$ cat src/rtl/ctrl_pkg.sv
// Shared encodings for the multi-cycle MIPS control FSM: state codes, opcodes
// and the datapath mux select values driven by the controller.
package ctrl_pkg;

  localparam logic [3:0] ST_IDLE   = 4'd0;
  localparam logic [3:0] ST_FETCH  = 4'd1;
  localparam logic [3:0] ST_DECODE = 4'd2;
  localparam logic [3:0] ST_EXEC_R = 4'd3;
  localparam logic [3:0] ST_WB_R   = 4'd4;
  localparam logic [3:0] ST_ADDR   = 4'd5;
  localparam logic [3:0] ST_MEM_RD = 4'd6;
  localparam logic [3:0] ST_WB_MEM = 4'd7;
  localparam logic [3:0] ST_MEM_WR = 4'd8;
  localparam logic [3:0] ST_BRANCH = 4'd9;
  localparam logic [3:0] ST_JUMP   = 4'd10;
  localparam logic [3:0] ST_JAL    = 4'd11;
  localparam logic [3:0] ST_JR     = 4'd12;
  localparam logic [3:0] ST_EXEC_I = 4'd13;
  localparam logic [3:0] ST_WB_I   = 4'd14;
  localparam logic [3:0] ST_FAULT  = 4'd15;

  localparam logic [5:0] OP_RTYPE = 6'b000000;
  localparam logic [5:0] OP_LW    = 6'b100011;
  localparam logic [5:0] OP_SW    = 6'b101011;
  localparam logic [5:0] OP_BEQ   = 6'b000100;
  localparam logic [5:0] OP_BNE   = 6'b000101;
  localparam logic [5:0] OP_J     = 6'b000010;
  localparam logic [5:0] OP_JAL   = 6'b000011;
  localparam logic [5:0] OP_ADDI  = 6'b001000;
  localparam logic [5:0] FUNCT_JR = 6'b001000;

  localparam logic [2:0] ALU_ADD   = 3'b000;
  localparam logic [2:0] ALU_SUB   = 3'b001;
  localparam logic [2:0] ALU_FUNCT = 3'b010;

  localparam logic [1:0] PCSRC_ALU    = 2'b00;
  localparam logic [1:0] PCSRC_ALUOUT = 2'b01;
  localparam logic [1:0] PCSRC_JUMP   = 2'b10;
  localparam logic [1:0] PCSRC_RS     = 2'b11;

  localparam logic [1:0] M2R_ALUOUT = 2'b00;
  localparam logic [1:0] M2R_MDR    = 2'b01;
  localparam logic [1:0] M2R_PC     = 2'b10;

  localparam logic [1:0] RDST_RT  = 2'b00;
  localparam logic [1:0] RDST_RD  = 2'b01;
  localparam logic [1:0] RDST_R31 = 2'b10;

  localparam logic [1:0] SRCB_B   = 2'b00;
  localparam logic [1:0] SRCB_ONE = 2'b01;
  localparam logic [1:0] SRCB_IMM = 2'b10;

  function automatic logic [3:0] decode_state(input logic [5:0] opcode,
                                              input logic [5:0] funct);
    logic [3:0] nxt;
    case (opcode)
      OP_RTYPE:      nxt = (funct == FUNCT_JR) ? ST_JR : ST_EXEC_R;
      OP_LW, OP_SW:  nxt = ST_ADDR;
      OP_BEQ, OP_BNE: nxt = ST_BRANCH;
      OP_J:          nxt = ST_JUMP;
      OP_JAL:        nxt = ST_JAL;
      OP_ADDI:       nxt = ST_EXEC_I;
      default:       nxt = ST_FAULT;
    endcase
    return nxt;
  endfunction

  function automatic logic is_wait_state(input logic [3:0] s);
    return (s == ST_FETCH) || (s == ST_MEM_RD) || (s == ST_MEM_WR);
  endfunction

endpackage

$ cat src/rtl/mc_wait_timer.sv
// Memory-ready wait counter: counts stalled cycles in a wait state and flags
// a timeout on the cycle that would reach MAX_WAIT (0 disables the timeout).
module mc_wait_timer #(
  parameter int MAX_WAIT = 15
) (
  input  logic clk,
  input  logic rst_n,
  input  logic waiting,
  input  logic mem_ready,
  input  logic clear,
  output logic timeout
);

  localparam int CW = (MAX_WAIT > 0) ? $clog2(MAX_WAIT + 1) : 1;
  localparam logic [CW-1:0] LIMIT = (MAX_WAIT > 0) ? CW'(MAX_WAIT - 1) : '0;
  localparam logic [CW-1:0] SAT = '1;

  logic [CW-1:0] count;
  logic          stalled;

  assign stalled = waiting && !mem_ready;

  // Saturates so an unbounded wait (MAX_WAIT=0) never wraps.
  always_ff @(posedge clk or negedge rst_n) begin
    if (!rst_n) begin
      count <= '0;
    end else if (clear) begin
      count <= '0;
    end else if (stalled && (count != SAT)) begin
      count <= count + 1'b1;
    end
  end

  assign timeout = (MAX_WAIT != 0) && stalled && (count == LIMIT);

endmodule

$ cat src/rtl/multicycle_ctrl.sv
// Control FSM for a multi-cycle MIPS datapath: sequences fetch/decode/execute,
// drives every mux select and strobe, and traps into a sticky FAULT state.
//
// state  | meaning
// IDLE   | post-reset, all strobes off
// FETCH  | read instruction, PC+1 via ALU, wait for mem_ready
// DECODE | branch target into ALUOut, dispatch on opcode
// EXEC_R | R-type ALU operation
// WB_R   | write ALUOut to rd
// ADDR   | lw/sw effective address
// MEM_RD | data read, wait for mem_ready
// WB_MEM | write MDR to rt
// MEM_WR | data write, wait for mem_ready
// BRANCH | beq/bne compare and conditional PC load
// JUMP   | jump
// JAL    | jump and link r31
// JR     | jump to register
// EXEC_I | addi ALU operation
// WB_I   | write ALUOut to rt
// FAULT  | illegal opcode or memory timeout; exits on reset only
module multicycle_ctrl
  import ctrl_pkg::*;
#(
  parameter int MAX_WAIT = 15
) (
  input  logic       clk,
  input  logic       rst_n,
  input  logic [5:0] opcode,
  input  logic [5:0] funct,
  input  logic       mem_ready,
  output logic       pc_write,
  output logic       pc_write_cond,
  output logic       branch_ne,
  output logic [1:0] pc_source,
  output logic       iord,
  output logic       ir_write,
  output logic       mem_read,
  output logic       mem_write,
  output logic [1:0] mem_to_reg,
  output logic [1:0] reg_dst,
  output logic       reg_write,
  output logic       alu_src_a,
  output logic [1:0] alu_src_b,
  output logic [2:0] alu_op,
  output logic [3:0] state,
  output logic       instr_done,
  output logic       fault
);

  logic [3:0] cur_state;
  logic [3:0] next_state;
  logic       timeout;

  mc_wait_timer #(.MAX_WAIT(MAX_WAIT)) u_wait_timer (
    .clk       (clk),
    .rst_n     (rst_n),
    .waiting   (is_wait_state(cur_state)),
    .mem_ready (mem_ready),
    .clear     (next_state != cur_state),
    .timeout   (timeout)
  );

  always_ff @(posedge clk or negedge rst_n) begin
    if (!rst_n) cur_state <= ST_IDLE;
    else        cur_state <= next_state;
  end

  // mem_ready takes priority over a simultaneous timeout.
  always_comb begin
    next_state = cur_state;
    case (cur_state)
      ST_IDLE:   next_state = ST_FETCH;
      ST_FETCH:  if (mem_ready) next_state = ST_DECODE;
                 else if (timeout) next_state = ST_FAULT;
      ST_DECODE: next_state = decode_state(opcode, funct);
      ST_EXEC_R: next_state = ST_WB_R;
      ST_ADDR:   next_state = (opcode == OP_LW) ? ST_MEM_RD : ST_MEM_WR;
      ST_MEM_RD: if (mem_ready) next_state = ST_WB_MEM;
                 else if (timeout) next_state = ST_FAULT;
      ST_MEM_WR: if (mem_ready) next_state = ST_FETCH;
                 else if (timeout) next_state = ST_FAULT;
      ST_EXEC_I: next_state = ST_WB_I;
      ST_WB_R, ST_WB_MEM, ST_BRANCH, ST_JUMP,
      ST_JAL, ST_JR, ST_WB_I: next_state = ST_FETCH;
      default:   next_state = ST_FAULT;
    endcase
  end

  always_comb begin
    pc_write      = 1'b0;
    pc_write_cond = 1'b0;
    branch_ne     = 1'b0;
    pc_source     = PCSRC_ALU;
    iord          = 1'b0;
    ir_write      = 1'b0;
    mem_read      = 1'b0;
    mem_write     = 1'b0;
    mem_to_reg    = M2R_ALUOUT;
    reg_dst       = RDST_RT;
    reg_write     = 1'b0;
    alu_src_a     = 1'b0;
    alu_src_b     = SRCB_B;
    alu_op        = ALU_ADD;
    instr_done    = 1'b0;
    fault         = 1'b0;
    case (cur_state)
      ST_FETCH: begin
        mem_read  = 1'b1;
        alu_src_b = SRCB_ONE;
        ir_write  = mem_ready;
        pc_write  = mem_ready;
      end
      ST_DECODE: alu_src_b = SRCB_IMM;
      ST_EXEC_R: begin
        alu_src_a = 1'b1;
        alu_op    = ALU_FUNCT;
      end
      ST_WB_R: begin
        reg_dst    = RDST_RD;
        reg_write  = 1'b1;
        instr_done = 1'b1;
      end
      ST_ADDR, ST_EXEC_I: begin
        alu_src_a = 1'b1;
        alu_src_b = SRCB_IMM;
      end
      ST_MEM_RD: begin
        iord     = 1'b1;
        mem_read = 1'b1;
      end
      ST_WB_MEM: begin
        mem_to_reg = M2R_MDR;
        reg_write  = 1'b1;
        instr_done = 1'b1;
      end
      ST_MEM_WR: begin
        iord       = 1'b1;
        mem_write  = 1'b1;
        instr_done = mem_ready;
      end
      ST_BRANCH: begin
        alu_src_a     = 1'b1;
        alu_op        = ALU_SUB;
        pc_write_cond = 1'b1;
        pc_source     = PCSRC_ALUOUT;
        branch_ne     = (opcode == OP_BNE);
        instr_done    = 1'b1;
      end
      ST_JUMP: begin
        pc_write   = 1'b1;
        pc_source  = PCSRC_JUMP;
        instr_done = 1'b1;
      end
      // Link value is the already-incremented PC.
      ST_JAL: begin
        pc_write   = 1'b1;
        pc_source  = PCSRC_JUMP;
        reg_dst    = RDST_R31;
        mem_to_reg = M2R_PC;
        reg_write  = 1'b1;
        instr_done = 1'b1;
      end
      ST_JR: begin
        pc_write   = 1'b1;
        pc_source  = PCSRC_RS;
        instr_done = 1'b1;
      end
      ST_WB_I: begin
        reg_write  = 1'b1;
        instr_done = 1'b1;
      end
      ST_FAULT: fault = 1'b1;
      default: ;
    endcase
  end

  assign state = cur_state;

endmodule

$ cat config.mk
export PLATFORM = ihp-sg13g2
export DESIGN_NAME = multicycle_ctrl
export DESIGN_NICKNAME = d
export VERILOG_FILES = /design/src/rtl/ctrl_pkg.sv /design/src/rtl/mc_wait_timer.sv /design/src/rtl/multicycle_ctrl.sv
export SDC_FILE = /design/constraint.sdc
export NUM_CORES = 1
export LEC_CHECK = 0
export ABC_AREA = 1
export BUFFER_PORTS_ARGS = -buffer_cell sg13g2_buf_2
export CAP_MARGIN = 20
export CORE_AREA = 18 18 81 84
export CTS_BUF_LIST = sg13g2_buf_8
export DETAILED_ROUTE_END_ITERATION = 7
export DIE_AREA = 0 0 99 102
export GPL_TIMING_DRIVEN = 0
export PLACE_DENSITY = 0.72
export SYNTH_ARGS = -nofsm -noshare
export SYNTH_HDL_FRONTEND = slang
export SYNTH_HIERARCHICAL = 1
export SYNTH_SLANG_ARGS = --single-unit
export TNS_END_PERCENT = 1
$ cat constraint.sdc
create_clock -name clk -period 2.4 [get_ports clk]
set_clock_uncertainty 0.05 [all_clocks]
set_input_delay 0.36 -clock clk [delete_from_list [all_inputs] [get_ports clk]]
set_output_delay 0.36 -clock clk [all_outputs]
set_load 0.1 [all_outputs]
Yosys cells after proc, flatten, opt, wreduce, memory -nomap -nowiden
Index checks and enable logic that the tools add are counted.
{"block": "word_totals", "elab_cells": 75, "reg_bits": 8, "in_bits": 15}
{"block": "classes", "add_sub_neg": 1, "n_eq_ne": 26, "n_reduce_logical": 20, "muxes": 26}
{"op": "$eq 4x4->1 const B", "count": 9}
{"op": "$mux 4", "count": 8}
{"op": "$pmux 4 s8", "count": 1}
{"op": "$pmux 4 s6", "count": 1}
{"op": "$eq 4x3->1 const B", "count": 4}
{"op": "$pmux 2 s2", "count": 4}
{"op": "$eq 6x2->1 const B", "count": 2}
{"op": "$eq 6x3->1 const B", "count": 2}
{"op": "$eq 6x4->1 const B", "count": 2}
{"op": "$eq 6x6->1 const B", "count": 2}
{"op": "$reduce_or 2->1", "count": 5}
{"op": "$mux 1", "count": 9}
{"op": "$eq 4x2->1 const B", "count": 2}
{"op": "$reduce_or 4->1", "count": 2}
{"op": "$reduce_or 8->1", "count": 1}
{"op": "$reduce_or 7->1", "count": 1}
{"op": "$logic_not 6->1", "count": 1}
{"op": "$pmux 2 s3", "count": 1}
{"op": "$reduce_or 3->1", "count": 2}
{"op": "$add 4x1->4 const B", "count": 1}
{"op": "$eq 4x1->1 const B", "count": 1}
{"op": "$logic_not 4->1", "count": 1}
{"op": "$ne 4x4->1", "count": 1}
{"op": "$ne 4x4->1 const B", "count": 1}
{"op": "other kinds (5)", "count": 9}

Logic depth before layout (Yosys ltp)
Gate-level depths: netlist of the first run.
{"block": "logic_depth", "word_depth": 10, "depth_mapped": 19, "mapped_depth_nobuf": 19}

Modules after synthesis
The synthesis of the first run kept the hierarchy.
{"module": "multicycle_ctrl", "area_per_inst_um2": 1335.4, "n_inst": 1, "cells_each": 142, "seq_area_each_um2": 196.0}
{"module": "mc_wait_timer", "area_per_inst_um2": 426.4, "n_inst": 1, "cells_each": 32, "seq_area_each_um2": 196.0}

Worst setup path after synthesis of the first run
OpenSTA, ideal clock, no wires.
{"block": "synth_path", "path_type": "flip-flop to output port", "start": "reg cur_state[0] (netlist: state[0])", "end": "out instr_done", "required_ns": 1.990, "path_stages_with_launch": 8, "slack_ns": -0.121, "arrival_ns": 2.111, "path_cell_list": "dfrbpq_1 -> nand2_1 -> nor2_1 -> nor2_2 -> inv_1 -> a21oi_1 -> nor2b_1 -> nand3_1"}
{"block": "synth_between", "elab_chain_len": 3, "elab_cells_between_ends": 10}
{"element": "start: declaration", "line_no": "multicycle_ctrl.sv:50", "text": "logic [3:0] cur_state;"}
{"element": "start signal: assignment", "line_no": "multicycle_ctrl.sv:65", "text": "else cur_state <= next_state;"}
{"element": "$eq 4x4->1 or $eq 4x3->1 (tied branches)", "line_no": "multicycle_ctrl.sv:106", "text": "case (cur_state)"}
{"element": "$reduce_or 7->1 (no line)"}
{"element": "$pmux 1 s2 *", "line_no": "multicycle_ctrl.sv:106"}
{"element": "end: declaration", "line_no": "multicycle_ctrl.sv:46", "text": "output logic instr_done,"}
Mark *: on every way between the ends. The rest lies on a longest branch, timed or not.

Worst setup path after layout of the first run
{"block": "layout_path", "start": "reg cur_state[2] (netlist: state[2])", "end": "reg u_wait_timer.count[0]"}
{"block": "layout_between", "elab_chain_len": 10, "elab_cells_between_ends": 29}
{"element": "$eq 4x1->1 or $eq 4x3->1 (tied branches)", "line_no": "ctrl_pkg.sv:69", "text": "return (s == ST_FETCH) || (s == ST_MEM_RD) || (s == ST_MEM_WR);"}
{"element": "$logic_or 1x1->1", "line_no": "ctrl_pkg.sv:69"}
{"element": "$logic_or 1x1->1 *", "line_no": "ctrl_pkg.sv:69"}
{"element": "$logic_and 1x1->1 *", "line_no": "mc_wait_timer.sv:21", "text": "assign stalled = waiting && !mem_ready;"}
{"element": "$logic_and 1x1->1 *", "line_no": "mc_wait_timer.sv:34", "text": "assign timeout = (MAX_WAIT != 0) && stalled && (count == LIMIT);"}
{"element": "net timeout", "line_no": "multicycle_ctrl.sv:52", "text": "logic timeout;"}
{"element": "$mux 4 *", "line_no": "multicycle_ctrl.sv:74, multicycle_ctrl.sv:79, multicycle_ctrl.sv:81"}
{"element": "$mux 4, on equally long branches", "line_no": "multicycle_ctrl.sv:73, multicycle_ctrl.sv:78, multicycle_ctrl.sv:80"}
{"element": "$pmux 4 s8 *", "line_no": "multicycle_ctrl.sv:71", "text": "case (cur_state)"}
{"element": "net next_state[2]", "line_no": "multicycle_ctrl.sv:51", "text": "logic [3:0] next_state;"}
{"element": "$ne 4x4->1 *", "line_no": "multicycle_ctrl.sv:59", "text": ".clear (next_state != cur_state),"}
{"element": "$mux 4 or $reduce_bool 2->1 (tied branches)"}
{"element": "end signal: assignment", "line_no": "mc_wait_timer.sv:30", "text": "count <= count + 1'b1;"}
{"element": "end: declaration", "line_no": "mc_wait_timer.sv:18", "text": "logic [CW-1:0] count;"}
The timed path passes the listed nets; every way through them passes the cells marked *.
A chain may end at the register's enable or synchronous reset.

==> results of run 1 <==
## cell usage after synthesis (2+ instances only)
cell and count:
nand2b_1 3, o21ai_1 3, inv_2 5, nor2_2 12, nor2b_1 3, buf_1 3
a21oi_1 6, inv_1 23, dfrbpq_1 8, nor3_1 2, nand2_1 37, nand3_1 19
nand2_2 13, a21o_1 2, nor2_1 26
## final timing paths
path | from | to | slack [ns] | depth (start not counted)
worst max-delay path | state[2]$_DFF_PN0_ | u_wait_timer/count[0]$_DFFE_PN0P_ | 0.34 | 18
worst min-delay path | u_wait_timer/count[1]$_DFFE_PN0P_ | u_wait_timer/count[1]$_DFFE_PN0P_ | 0.27 | 2
worst max register to register | state[2]$_DFF_PN0_ | u_wait_timer/count[0]$_DFFE_PN0P_ | 0.34 | 18
worst min register to register | u_wait_timer/count[1]$_DFFE_PN0P_ | u_wait_timer/count[1]$_DFFE_PN0P_ | 0.27 | 2
max in group asynchronous | rst_n | u_wait_timer/count[3]$_DFFE_PN0P_ | 1.84 | 1
min in group asynchronous | rst_n | state[3]$_DFF_PN0_ | 0.43 | 1
## critical path, delay by kind of cell (launching register included)
kind	cells	cell delay [ns]
and+or+nand+nor	14	1.25
DFF	1	0.31
xor gates and xnor gates	1	0.08
buffers and inverters	3	0.25
## logic make-up after synthesis
| group | after synthesis | share of synthesized area, % |
|---|---|---|
| AOI/OAI and AO/OA | 11 | 6.08 |
| xor gates and xnor gates | 1 | 0.824 |
| buffers and inverters | 32 | 11.0 |
| DFF | 8 | 22.2 |
| other | 1 | 0.412 |
| and+or+nand+nor | 121 | 59.4 |
## final cells by class
type                    instances  area share, %
multi-input cells             133           53.6
clock buffers                   3           3.22
flip-flops and latches          8           17.9
plain buffers                   3          0.992
inverters                      29           7.85
tie cells                       1          0.331
repair buffers                 39           16.1
## power groups by stage
stage	sequential [mW]	clock, mW	combinational [mW]
global placement	0.277	0	0.857
CTS	0.274	0.126	0.858
floorplan	0.345	0	0.624
detailed placement	0.275	0	0.856
global route	0.279	0.135	0.907
finish	0.274	0.126	0.855
## per-stage QoR
| step | instances | area [um^2] |
|---|---|---|
| 2_1_floorplan | 174 | 1770 |
| 3_3_place_gp | 213 | 2120 |
| 3_5_place_dp | 213 | 2120 |
| 4_1_cts | 216 | 2190 |
| 5_1_grt | 216 | 2200 |
| 6_report | 216 | 2200 |
## layer usage
| layer | wire, um | global-route usage [%] | up-vias |
|---|---|---|---|
| Metal3 | 1580 | 8.40 | 4 |
| Metal1 | - | - | 627 |
| Metal2 | 2250 | 14.6 | 470 |
| Metal4 | 8 | 0 | 0 |
| Metal5 | 0 | 0 | - |
## state kept, by name, summed over array words and instances (netlist names)
register            flops
state                   4
u_wait_timer/count      4
## what timing repair did
action,4_1_cts,5_1_grt
endpoints found under the hold margin,0,0
setup endpoints to repair,0,2
gates resized for setup,0,1
==> results.md, run 1 <==
STA:
- The routed design could run at a clock period as short as 2.06 ns.
- For the pin with the worst max-slew slack, the measured transition is 0.224 ns.
- The setup violation total in the final timing report is 0.
- The final max-slew violation count is 0.
- The max-fanout violation count is 0.
- Hold timing on the final database bottoms out at a slack of 0.269 ns.
- After layout, the worst setup slack is 0.340 ns.
- Headroom to the max-slew limit came out at 91.1%.
- Setup repair after global routing left no endpoint under its margin.
- Static timing analysis puts the maximum clock frequency at 0.485 GHz.
- The number of hold violations in the final report is 0.
- In the final timing run, aggregate negative setup slack is 0 ns.
- The fraction of the cycle the final worst path needs is 85.8%.

Routing:
- The via count normalized by instance count is 5.10.
- The number of remaining DRC errors is 0.
- The routed length per instance is 17.8 um.
- The total wire length is 3.84 mm.
- The number of DRC markers in iteration 0 is 30.
- Once detail routing completed, the nets flagged for antenna violations numbered 0.
- The total number of vias is 1101.
- The first TritonRoute pass finished after 4 iterations.

Die:
- Pin placement for this block handled 41 I/O pins.
- The well-tap cell count is 0.
- The initial utilization of the core area, before any placement, comes to 43.9%.
- In this run the vertical extent of the chip is 102 um.
- The floorplan step defined a die boundary enclosing 0.0101 mm^2.
- The region available for standard cell placement spans 0.00401 mm^2.
- The x dimension of the die is 99 um.
- Row generation in the floorplan step produced 17 rows.

Min path:
- The type of the tightest min-delay check is reg -> reg.

Power:
- VDD sags by at most 4.95 mV.
- Net switching is 59.1% of the power.
- The share of power burned in the clock network is 10.1%.
- The combinational fraction of design power is 68.1%.
- In this run the power spent charging and discharging nets is 0.742 mW.
- The internal portion of the total power is 0.513 mW.
- For this design the static power due to leakage is 122 nW.
- Sequential cells burn 21.8% of the power.
- Total power for the finished layout comes to 1.26 mW.
- The power density over cell area is 572 mW/mm^2.

Critical path:
- The cell at the slowest stage of the critical path is dfrbpq_1.
- The endpoint type of the worst setup path is a flip-flop.
- For this run, the slowest stage of the critical path takes 0.31 ns.
- The critical path goes through inv_2 > nor2_1 > nand2_2 > nand3_1 > nor2b_2 > inv_2 > nor3_1 > nand3_1 > nor2_1 > nor2_1 > nand2_1 > nor2_1 > nand2_2 > xnor2_1 > nand3_1 > inv_1 > nand3_1 > nand2_1.
- In this run the worst path has a maximum fanout of 8.
- For the worst setup path, the data required time is 2.35 ns.
- STA puts the critical path data arrival time at 2.01 ns.
- The startpoint type of the worst setup path is a flip-flop.
- The critical path in this run is classified as reg -> reg.

Place:
- After legalization and detailed placement, the total HPWL measured 3.29 mm.
- Prior to clock tree synthesis, the placed netlist has a worst setup slack of 0.279 ns.
- The final estimated routing congestion in global placement is 0.499.
- Input and output buffers added on the ports amount to 39.

Global routing:
- Global routing finished with a remaining overflow of 0.
- Global routing used 5.59% of the available tracks across all layers.
- The maximum number of pins on one net before global-route repair is 9.
- The via count of the first global-routing pass is 1151.
- The number of antenna violations at the first check in global routing is 0.
- The first global-routing pass estimated 6.49 mm of wire.

CTS:
- CTS built an H-tree with a depth of 1.
- In this run the post-CTS setup repair buffer count came out at 0.
- The number of clock sinks is 8.
- In this run, post-CTS hold repair placed 0 buffers.
- Clock latency on the worst-skew pair, taken at its later pin, is 0.12 ns.
- The number of buffers between clock root and the deepest sink is 2.
- Clock tree synthesis inserted a total of 3 buffers.
- The root buffer cell is buf_8.
- TritonCTS built the clock tree.
- The clock-pin slew on the worst setup and hold paths is 0.02 ns.

Synth:
- The fraction of post-synthesis cell area in the top cell type by area is 22.2%.
- dfrbpq_1 takes more of the synthesized area than any other cell.
- The top flip-flop cell by instance count after synthesis is dfrbpq_1.
- After synthesis, the netlist uses 24 different library cells.
- Ranked by total cell area, the synthesized netlist is headed by dfrbpq_1 (22%), nand2_1 (15%), nor2_1 (11%), nand3_1 (9.8%), nand2_2 (8.0%).
- The post-synth net total is 189.
- The average instance in the mapped netlist occupies 10.1 um^2.
- After synthesis the netlist holds a flip-flop and latch count of 8.
- The total number of yosys warnings is 4.
- Sequential elements use 22.2% of the synthesized area.
- Counting every instance in the synthesized netlist gives 174.
- The netlist area before placement is 0.00176 mm^2.

Layout:
- The number of fillers in the final layout is 259.
- The fraction of layout instances using a drive strength above 1 is 36.1%.
- The library cell used most frequently in the layout, excluding fill and tap cells, is buf_2.
- In the layout the commonest cells are buf_2 (39), nand2_1 (37), nor2_1 (24), inv_1 (23), nand3_1 (19).
- The sequential cell area is 394 um^2.
- For this run, the post-layout net count is 233.
- The number of inserted diodes is 0.
- Summing all multi-input logic gate instances after layout gives 0.00118 mm^2.
- The final core utilization is 54.8%.
- The layout overhead on the synthesized area is 24.6%.

Run status:
- The run finished with clean final reports.

Job:
- The number of violations of the max-capacitance limit is 0.
(Power assumes the default switching activity.)
==> run 2: changes to the inputs <==
--- a/config.mk
+++ b/config.mk
@@ -8,10 +8,10 @@
 export ABC_AREA = 1
 export BUFFER_PORTS_ARGS = -buffer_cell sg13g2_buf_2
 export CAP_MARGIN = 20
-export CORE_AREA = 18 18 81 84
+export CORE_AREA = 22 22 85 88
 export CTS_BUF_LIST = sg13g2_buf_8
 export DETAILED_ROUTE_END_ITERATION = 7
-export DIE_AREA = 0 0 99 102
+export DIE_AREA = 0 0 107 110
 export GPL_TIMING_DRIVEN = 0
 export PLACE_DENSITY = 0.72
 export SYNTH_ARGS = -nofsm -noshare
==> run 2 against run 1 <==
Compared with the run above: hold slack worse by 0.0023 ns; global-route usage down 0.94 points; design area hardly changed; combinational power is essentially flat; critical path depth increased by 1; power fell by 0.15%; count of clock-buffer cells in the layout unchanged; via count up 0.91%; clock power shrank 3%; first-iteration DRC count grew 63%; largest cell class unchanged.
==> results.md, run 2 (synthesized netlist as in run 1, its figures left out) <==
Run status:
- Result of the run: finished clean (unchanged).

Place:
- The pre-CTS setup slack is 0.266 ns (was 0.279 ns).
- The post-detailed-placement half-perimeter wirelength is 3.51 mm (was 3.29 mm).
- The total placed cells including tap cells was 213 (unchanged).
- The final estimated routing congestion in global placement is 0.536 (was 0.499).
- The count of input and output buffers is 39 (unchanged).

Power:
- The power density over cell area came to 571 mW/mm^2 (was 572 mW/mm^2).
- The net switching power figure is 0.741 mW (was 0.742 mW).
- The switching part of the total power is 59.1% (about the same).
- The static leakage power came to 124 nW (was 122 nW).
- The cell-internal power was 0.512 mW (was 0.513 mW).
- The part of the total power dissipated in sequential elements is 21.8% (about the same).
- The share of power burned in the clock network is 9.8% (was 10.1%).
- The combinational fraction of design power was 68.4% (was 68.1%).
- The peak ir drop on the vdd network was 3.39 mV (was 4.95 mV).

Global routing:
- The number of antenna violations at the first check in global routing is 0 (unchanged).
- The global-route wire length before repair came to 6.15 mm (was 6.49 mm).
- The via count of the first global-routing pass was 1075 (was 1151).
- The leftover overflow at the end of global routing is 0 (unchanged).
- The maximum number of pins on one net before global-route repair is 9 (unchanged).
- The overall fraction of global-route tracks in use came to 4.65% (was 5.59%).

Routing:
- The Metal4 routed wirelength is 31 um (was 8 um).
- The total wire length is 4.00 mm (was 3.84 mm).
- The Metal3 routed wirelength is 1.63 mm (was 1.58 mm).
- The Metal2 wire length is 2.35 mm (was 2.25 mm).
- The number of DRC markers in iteration 0 was 49 (was 30).
- The via count normalized by instance count is 5.14 (was 5.10).
- The routed length per instance was 18.5 um (was 17.8 um).
- The total number of vias is 1111 (was 1101).
- The uppermost layer routed is Metal4 (unchanged).
- The number of nets still failing antenna checks after routing is 0 (unchanged).
- The detailed-router iteration count before antenna repair is 4 (unchanged).
- The number of remaining DRC errors is 0 (unchanged).

CTS:
- The CTS H-tree depth is 1 (unchanged).
- The number of clock sinks came to 8 (unchanged).
- The root buffer cell was buf_8 (unchanged).
- The TritonCTS clock tree is built (unchanged).
- The count of instances resized after the clock tree is built is 0 (unchanged).
- The number of setup buffers added after CTS is 0 (unchanged).
- The number of buffers created by CTS is 3 (unchanged).
- The clock latency reported for the late side of the worst-skew pair is 0.12 ns (about the same).
- The number of buffers between clock root and the deepest sink is 2 (unchanged).
- The total of hold buffers inserted after clock tree synthesis was 0 (unchanged).
- The clock-pin slew on the worst setup and hold paths came to 0.02 ns (about the same).

STA:
- The setup violation total in the final timing report is 0 (unchanged).
- The worst-margin pin slew came to 0.227 ns (was 0.224 ns).
- The summed negative setup slack over all endpoints is 0 ns (unchanged).
- The max-fanout violation count was 0 (unchanged).
- The final max-slew violation count is 0 (unchanged).
- RSZ-0062 raised after global routing: no (unchanged).
- The highest achievable clock rate was 0.466 GHz (was 0.485 GHz).
- The final worst-path setup slack is 0.255 ns (was 0.340 ns).
- The final critical delay including setup and external delays is 2.15 ns (was 2.06 ns).
- The number of hold violations in the final report came to 0 (unchanged).
- The headroom to the max-slew limit is 91.0% (was 91.1%).
- The fraction of the cycle the final worst path needs is 89.4% (was 85.8%).

Critical path:
- The path type of the worst setup path is reg -> reg (unchanged).
- The endpoint required time on the critical path came to 2.35 ns (about the same).
- The launching instance or port of the critical path is state[3]$_DFF_PN0_ (was state[2]$_DFF_PN0_).
- The start of the worst register-to-register path is state[3]$_DFF_PN0_ (was state[2]$_DFF_PN0_).
- The worst-case register-to-register setup slack came to 0.25 ns (was 0.34 ns).
- The top fanout value on the critical path is 8 (unchanged).
- The signal arrival time at the worst endpoint was 2.09 ns (was 2.01 ns).
- The terminus of the critical flop-to-flop path is u_wait_timer/count[0]$_DFFE_PN0P_ (unchanged).
- The startpoint type of the worst setup path is a flip-flop (unchanged).
- The endpoint type of the worst setup path is a flip-flop (unchanged).
- The worst reg-to-reg path cell count is 19 (was 18).

Layout:
- The number of inserted diodes is 0 (unchanged).
- The post-layout instance count excluding filler cells is 216 (unchanged).
- The final-stage net count is 233 (unchanged).
- The layout overhead on the synthesized area came to 24.5% (was 24.6%).
- The fraction of layout instances using a drive strength above 1 is 35.6% (was 36.1%).
- Highest-count cells in the layout ignoring fill and taps: buf_2 (39), nand2_1 (37), nor2_1 (24), inv_1 (23), nand3_1 (19) (unchanged).
- The most common cell after layout, fill and taps aside is buf_2 (unchanged).
- The number of fillers in the final layout came to 257 (was 259).

Die:
- The die extent in y is 110 um (was 102 um).
- The total die area was 0.0118 mm^2 (was 0.0101 mm^2).
- The effective utilization at floorplan was 43.6% (was 43.9%).
- The number of placement rows is 17 (unchanged).
- The x dimension of the die is 107 um (was 99 um).
- The core outline area is 0.00404 mm^2 (was 0.00401 mm^2).
- The number of I/O pins is 41 (unchanged).
- The well-tap cell count is 0 (unchanged).

Min path:
- The type of the tightest min-delay check is reg -> reg (unchanged).
- The worst hold path cell count is 2 (unchanged).
- The hold-critical path endpoint is u_wait_timer/count[3]$_DFFE_PN0P_ (was u_wait_timer/count[1]$_DFFE_PN0P_).
- The hold path startpoint was u_wait_timer/count[3]$_DFFE_PN0P_ (was u_wait_timer/count[1]$_DFFE_PN0P_).

Job:
- The number of violations of the max-capacitance limit is 0 (unchanged).
## run 2: power groups by stage
stage               clock, mW  combinational [mW]  sequential [mW]
floorplan                   0               0.624            0.345
global placement            0               0.860            0.275
detailed placement          0               0.861            0.274
CTS                     0.124               0.863            0.273
global route            0.131               0.908            0.278
finish                  0.122               0.858            0.273
## run 2: final cells by class
cell class	instances	area [um^2]	share of cell area, %
tie cells	1	7.26	0.331
flip-flops and latches	8	392	17.9
plain buffers	3	21.8	0.993
clock buffers	3	70.8	3.23
inverters	29	172	7.86
repair buffers	39	354	16.1
multi-input cells	133	1180	53.6
## run 2: through the flow
| step | util (%) | area (um^2) | total power, mW | hold slack (ns) |
|---|---|---|---|---|
| 3_5_place_dp | 52.5 | 2120 | 1.13 | 0.260 |
| 4_1_cts | 54.3 | 2190 | 1.26 | 0.266 |
| 5_1_grt | 54.3 | 2190 | 1.32 | 0.285 |
| 2_1_floorplan | - | 1770 | 0.969 | 0.235 |
| 3_3_place_gp | 52.5 | 2120 | 1.14 | 0.252 |
| 6_report | 54.3 | 2190 | 1.25 | 0.267 |
## run 2: per-layer routing
metal	vias to the layer above	GRT usage (%)
Metal1	622	-
Metal2	480	12.2
Metal3	9	6.97
Metal4	0	0
Metal5	-	0
## run 2: worst max-delay path: stages (launching register included)
cell,delay [ns]
dfrbpq_1,0.31
inv_2,0.11
nor2_1,0.09
nand2_1,0.11
nand3_1,0.06
nor2b_2,0.17
inv_2,0.07
nor3_1,0.16
inv_1,0.10
a21oi_1,0.10
nand2_1,0.07
nand2_1,0.05
nor2_1,0.05
nand2_2,0.04
nand2_2,0.04
nand2_1,0.04
nand3_1,0.13
inv_1,0.10
nand3_1,0.10
nand2_1,0.05
## run 2: how the worst max path moves through the flow
stage / cells past startpoint / end / slack [ns]
finish: 19 / u_wait_timer/count[0]$_DFFE_PN0P_ / 0.25
detailed placement: 19 / u_wait_timer/count[0]$_DFFE_PN0P_ / 0.27
global placement: 19 / u_wait_timer/count[0]$_DFFE_PN0P_ / 0.27
CTS: 19 / u_wait_timer/count[0]$_DFFE_PN0P_ / 0.25
floorplan: 3 / pc_write / 0.004
global route: 19 / u_wait_timer/count[0]$_DFFE_PN0P_ / 0.02
==> run 3: changes to the inputs <==
--- a/config.mk
+++ b/config.mk
@@ -14,6 +14,7 @@
 export DIE_AREA = 0 0 107 110
 export GPL_TIMING_DRIVEN = 0
 export PLACE_DENSITY = 0.72
+export REMOVE_ABC_BUFFERS = 1
 export SYNTH_ARGS = -nofsm -noshare
 export SYNTH_HDL_FRONTEND = slang
 export SYNTH_HIERARCHICAL = 1
==> run 3 against run 2 <==
Compared with the run above: hold slack lost 0.0053 ns; count of clock-buffer cells in the layout is the same; highest routed layer unchanged; setup slack gained 0.062 ns; largest cell class unchanged; sequential power is essentially flat; register-to-register slack gained 0.06 ns; critical path depth shrank 1.
==> results.md, run 3 (synthesized netlist as in run 1, its figures left out) <==
Global routing:
- The maximum number of pins on one net before global-route repair was 9 (unchanged).
- The via count of the first global-routing pass came to 1092 (was 1075).
- The overall fraction of global-route tracks in use is 4.84% (was 4.65%).
- The number of antenna violations at the first check in global routing came to 0 (unchanged).
- The global-route wire length before repair came to 6.47 mm (was 6.15 mm).
- The leftover overflow at the end of global routing is 0 (unchanged).

Power:
- The static leakage power is 122 nW (was 124 nW).
- The power density over cell area is 576 mW/mm^2 (was 571 mW/mm^2).
- The total power consumption of the routed design is 1.25 mW (about the same).
- The peak ir drop on the vdd network came to 4.19 mV (was 3.39 mV).

Place:
- The count of input and output buffers came to 39 (unchanged).
- The post-detailed-placement half-perimeter wirelength is 3.50 mm (was 3.51 mm).
- The total placed cells including tap cells is 210 (was 213).
- The final estimated routing congestion in global placement is 0.536 (about the same).

Routing:
- The Metal3 routed wirelength is 1.64 mm (was 1.63 mm).
- The total wire length is 3.99 mm (was 4.00 mm).
- The routed length per instance was 18.7 um (was 18.5 um).
- The number of nets still failing antenna checks after routing is 0 (unchanged).
- The number of DRC markers in iteration 0 is 53 (was 49).
- The detailed-router iteration count before antenna repair is 4 (unchanged).
- The Metal2 wire length was 2.29 mm (was 2.35 mm).
- The number of remaining DRC errors is 0 (unchanged).
- The total number of vias is 1080 (was 1111).
- The via count normalized by instance count is 5.07 (was 5.14).
- The Metal4 routed wirelength was 57 um (was 31 um).

Layout:
- The number of fillers in the final layout was 270 (was 257).
- The number of inserted diodes came to 0 (unchanged).
- The area taken by multi-input logic gates is 0.00117 mm^2 (was 0.00118 mm^2).
- The fraction of layout instances using a drive strength above 1 is 35.2% (was 35.6%).
- Highest-count cells in the layout ignoring fill and taps: buf_2 (39), nand2_1 (37), nor2_1 (26), inv_1 (23), nand3_1 (19) (was buf_2 (39), nand2_1 (37), nor2_1 (24), inv_1 (23), nand3_1 (19)).
- The final-stage net count is 230 (was 233).
- The sequential cell area is 392 um^2 (unchanged).
- The post-layout instance count excluding filler cells is 213 (was 216).
- The most common cell after layout, fill and taps aside was buf_2 (unchanged).
- The layout overhead on the synthesized area is 22.9% (was 24.5%).
- The final core utilization came to 53.6% (was 54.3%).

STA:
- The max-fanout violation count is 0 (unchanged).
- The fraction of the cycle the final worst path needs is 86.8% (was 89.4%).
- The final max-slew violation count is 0 (unchanged).
- The headroom to the max-slew limit was 91.1% (was 91.0%).
- The summed negative setup slack over all endpoints was 0 ns (unchanged).
- The highest achievable clock rate came to 0.480 GHz (was 0.466 GHz).
- The worst-margin pin slew was 0.222 ns (was 0.227 ns).
- The smallest hold slack is 0.261 ns (was 0.267 ns).
- The final critical delay including setup and external delays is 2.08 ns (was 2.15 ns).
- RSZ-0062 raised after global routing: no (unchanged).
- The setup violation total in the final timing report is 0 (unchanged).
- The number of hold violations in the final report is 0 (unchanged).

Critical path:
- The endpoint type of the worst setup path was a flip-flop (unchanged).
- The endpoint required time on the critical path is 2.35 ns (about the same).
- The top fanout value on the critical path is 8 (unchanged).
- The startpoint type of the worst setup path is a flip-flop (unchanged).
- The worst-case register-to-register setup slack is 0.32 ns (was 0.25 ns).
- The signal arrival time at the worst endpoint is 2.03 ns (was 2.09 ns).
- The path type of the worst setup path is reg -> reg (unchanged).

CTS:
- The number of buffers created by CTS is 3 (unchanged).
- The root buffer cell is buf_8 (unchanged).
- The TritonCTS clock tree is built (unchanged).
- The total of hold buffers inserted after clock tree synthesis is 0 (unchanged).
- The clock latency reported for the late side of the worst-skew pair is 0.12 ns (about the same).
- The CTS H-tree depth is 1 (unchanged).
- The count of instances resized after the clock tree is built is 0 (unchanged).
- The number of buffers between clock root and the deepest sink is 2 (unchanged).
- The number of setup buffers added after CTS is 0 (unchanged).
- The clock-pin slew on the worst setup and hold paths was 0.02 ns (about the same).
- The number of clock sinks was 8 (unchanged).

Die:
- The x dimension of the die is 107 um (unchanged).
- The number of placement rows is 17 (unchanged).
- The well-tap cell count is 0 (unchanged).
- The die extent in y is 110 um (unchanged).
- The number of I/O pins is 41 (unchanged).
- The core outline area is 0.00404 mm^2 (unchanged).
- The effective utilization at floorplan was 43.6% (unchanged).
- The total die area is 0.0118 mm^2 (unchanged).

Job:
- The number of violations of the max-capacitance limit is 0 (unchanged).

Run status:
- Result of the run: finished clean (unchanged).

Min path:
- The type of the tightest min-delay check is reg -> reg (unchanged).
run 3: changes by cell type in the layout (fill, tap and decap cells not counted), sizes merged:
cell,before,now
buf,45,42
run 3: final timing paths:
check                                                   from                           endpoint  cells after the start
setup / recovery                          state[3]$_DFF_PN0_  u_wait_timer/count[0]$_DFFE_PN0P_                     18
hold / removal             u_wait_timer/count[1]$_DFFE_PN0P_  u_wait_timer/count[1]$_DFFE_PN0P_                      2
setup reg to reg                          state[3]$_DFF_PN0_  u_wait_timer/count[0]$_DFFE_PN0P_                     18
hold reg to reg            u_wait_timer/count[1]$_DFFE_PN0P_  u_wait_timer/count[1]$_DFFE_PN0P_                      2
max in group asynchronous                              rst_n  u_wait_timer/count[0]$_DFFE_PN0P_                      1
min in group asynchronous                              rst_n  u_wait_timer/count[2]$_DFFE_PN0P_                      1
run 3: through the flow:
stage               setup slack [ns]  area, um^2
global placement               0.303        2090
finish                         0.317        2160
detailed placement             0.309        2090
global route                  0.0285        2160
CTS                            0.279        2160
floorplan                     -0.584        1740
run 3: final cells by class:
type	count	area share [%]
clock buffers	3	3.27
inverters	29	7.96
multi-input cells	133	54.0
flip-flops and latches	8	18.1
tie cells	1	0.335
repair buffers	39	16.3
run 3: metal layers:
metal / share of wire [%] / track usage (%)
Metal5: 0 / 0
Metal4: 1.4 / 0
Metal3: 41 / 7.20
Metal2: 57 / 12.8
run 3: worst max-delay path: stages (launching register included):
cell and delay [ns]:
dfrbpq_1 0.31, inv_2 0.11, nor2_1 0.10, nand2_1 0.12
nand3_1 0.07, nor2b_2 0.16, inv_2 0.06, nor3_1 0.15
nand3_1 0.12, nor2_1 0.08, nor2_1 0.05, nand2_1 0.05
nor2_1 0.05, nand2_2 0.04, xnor2_1 0.08, nand3_1 0.14
inv_1 0.09, nand3_1 0.10, nand2_1 0.05
run 3: where the power goes:
group,switching [mW],internal (mW)
Clock,0.0320,0.0916
Combinational,0.659,0.190
Sequential,0.0445,0.228
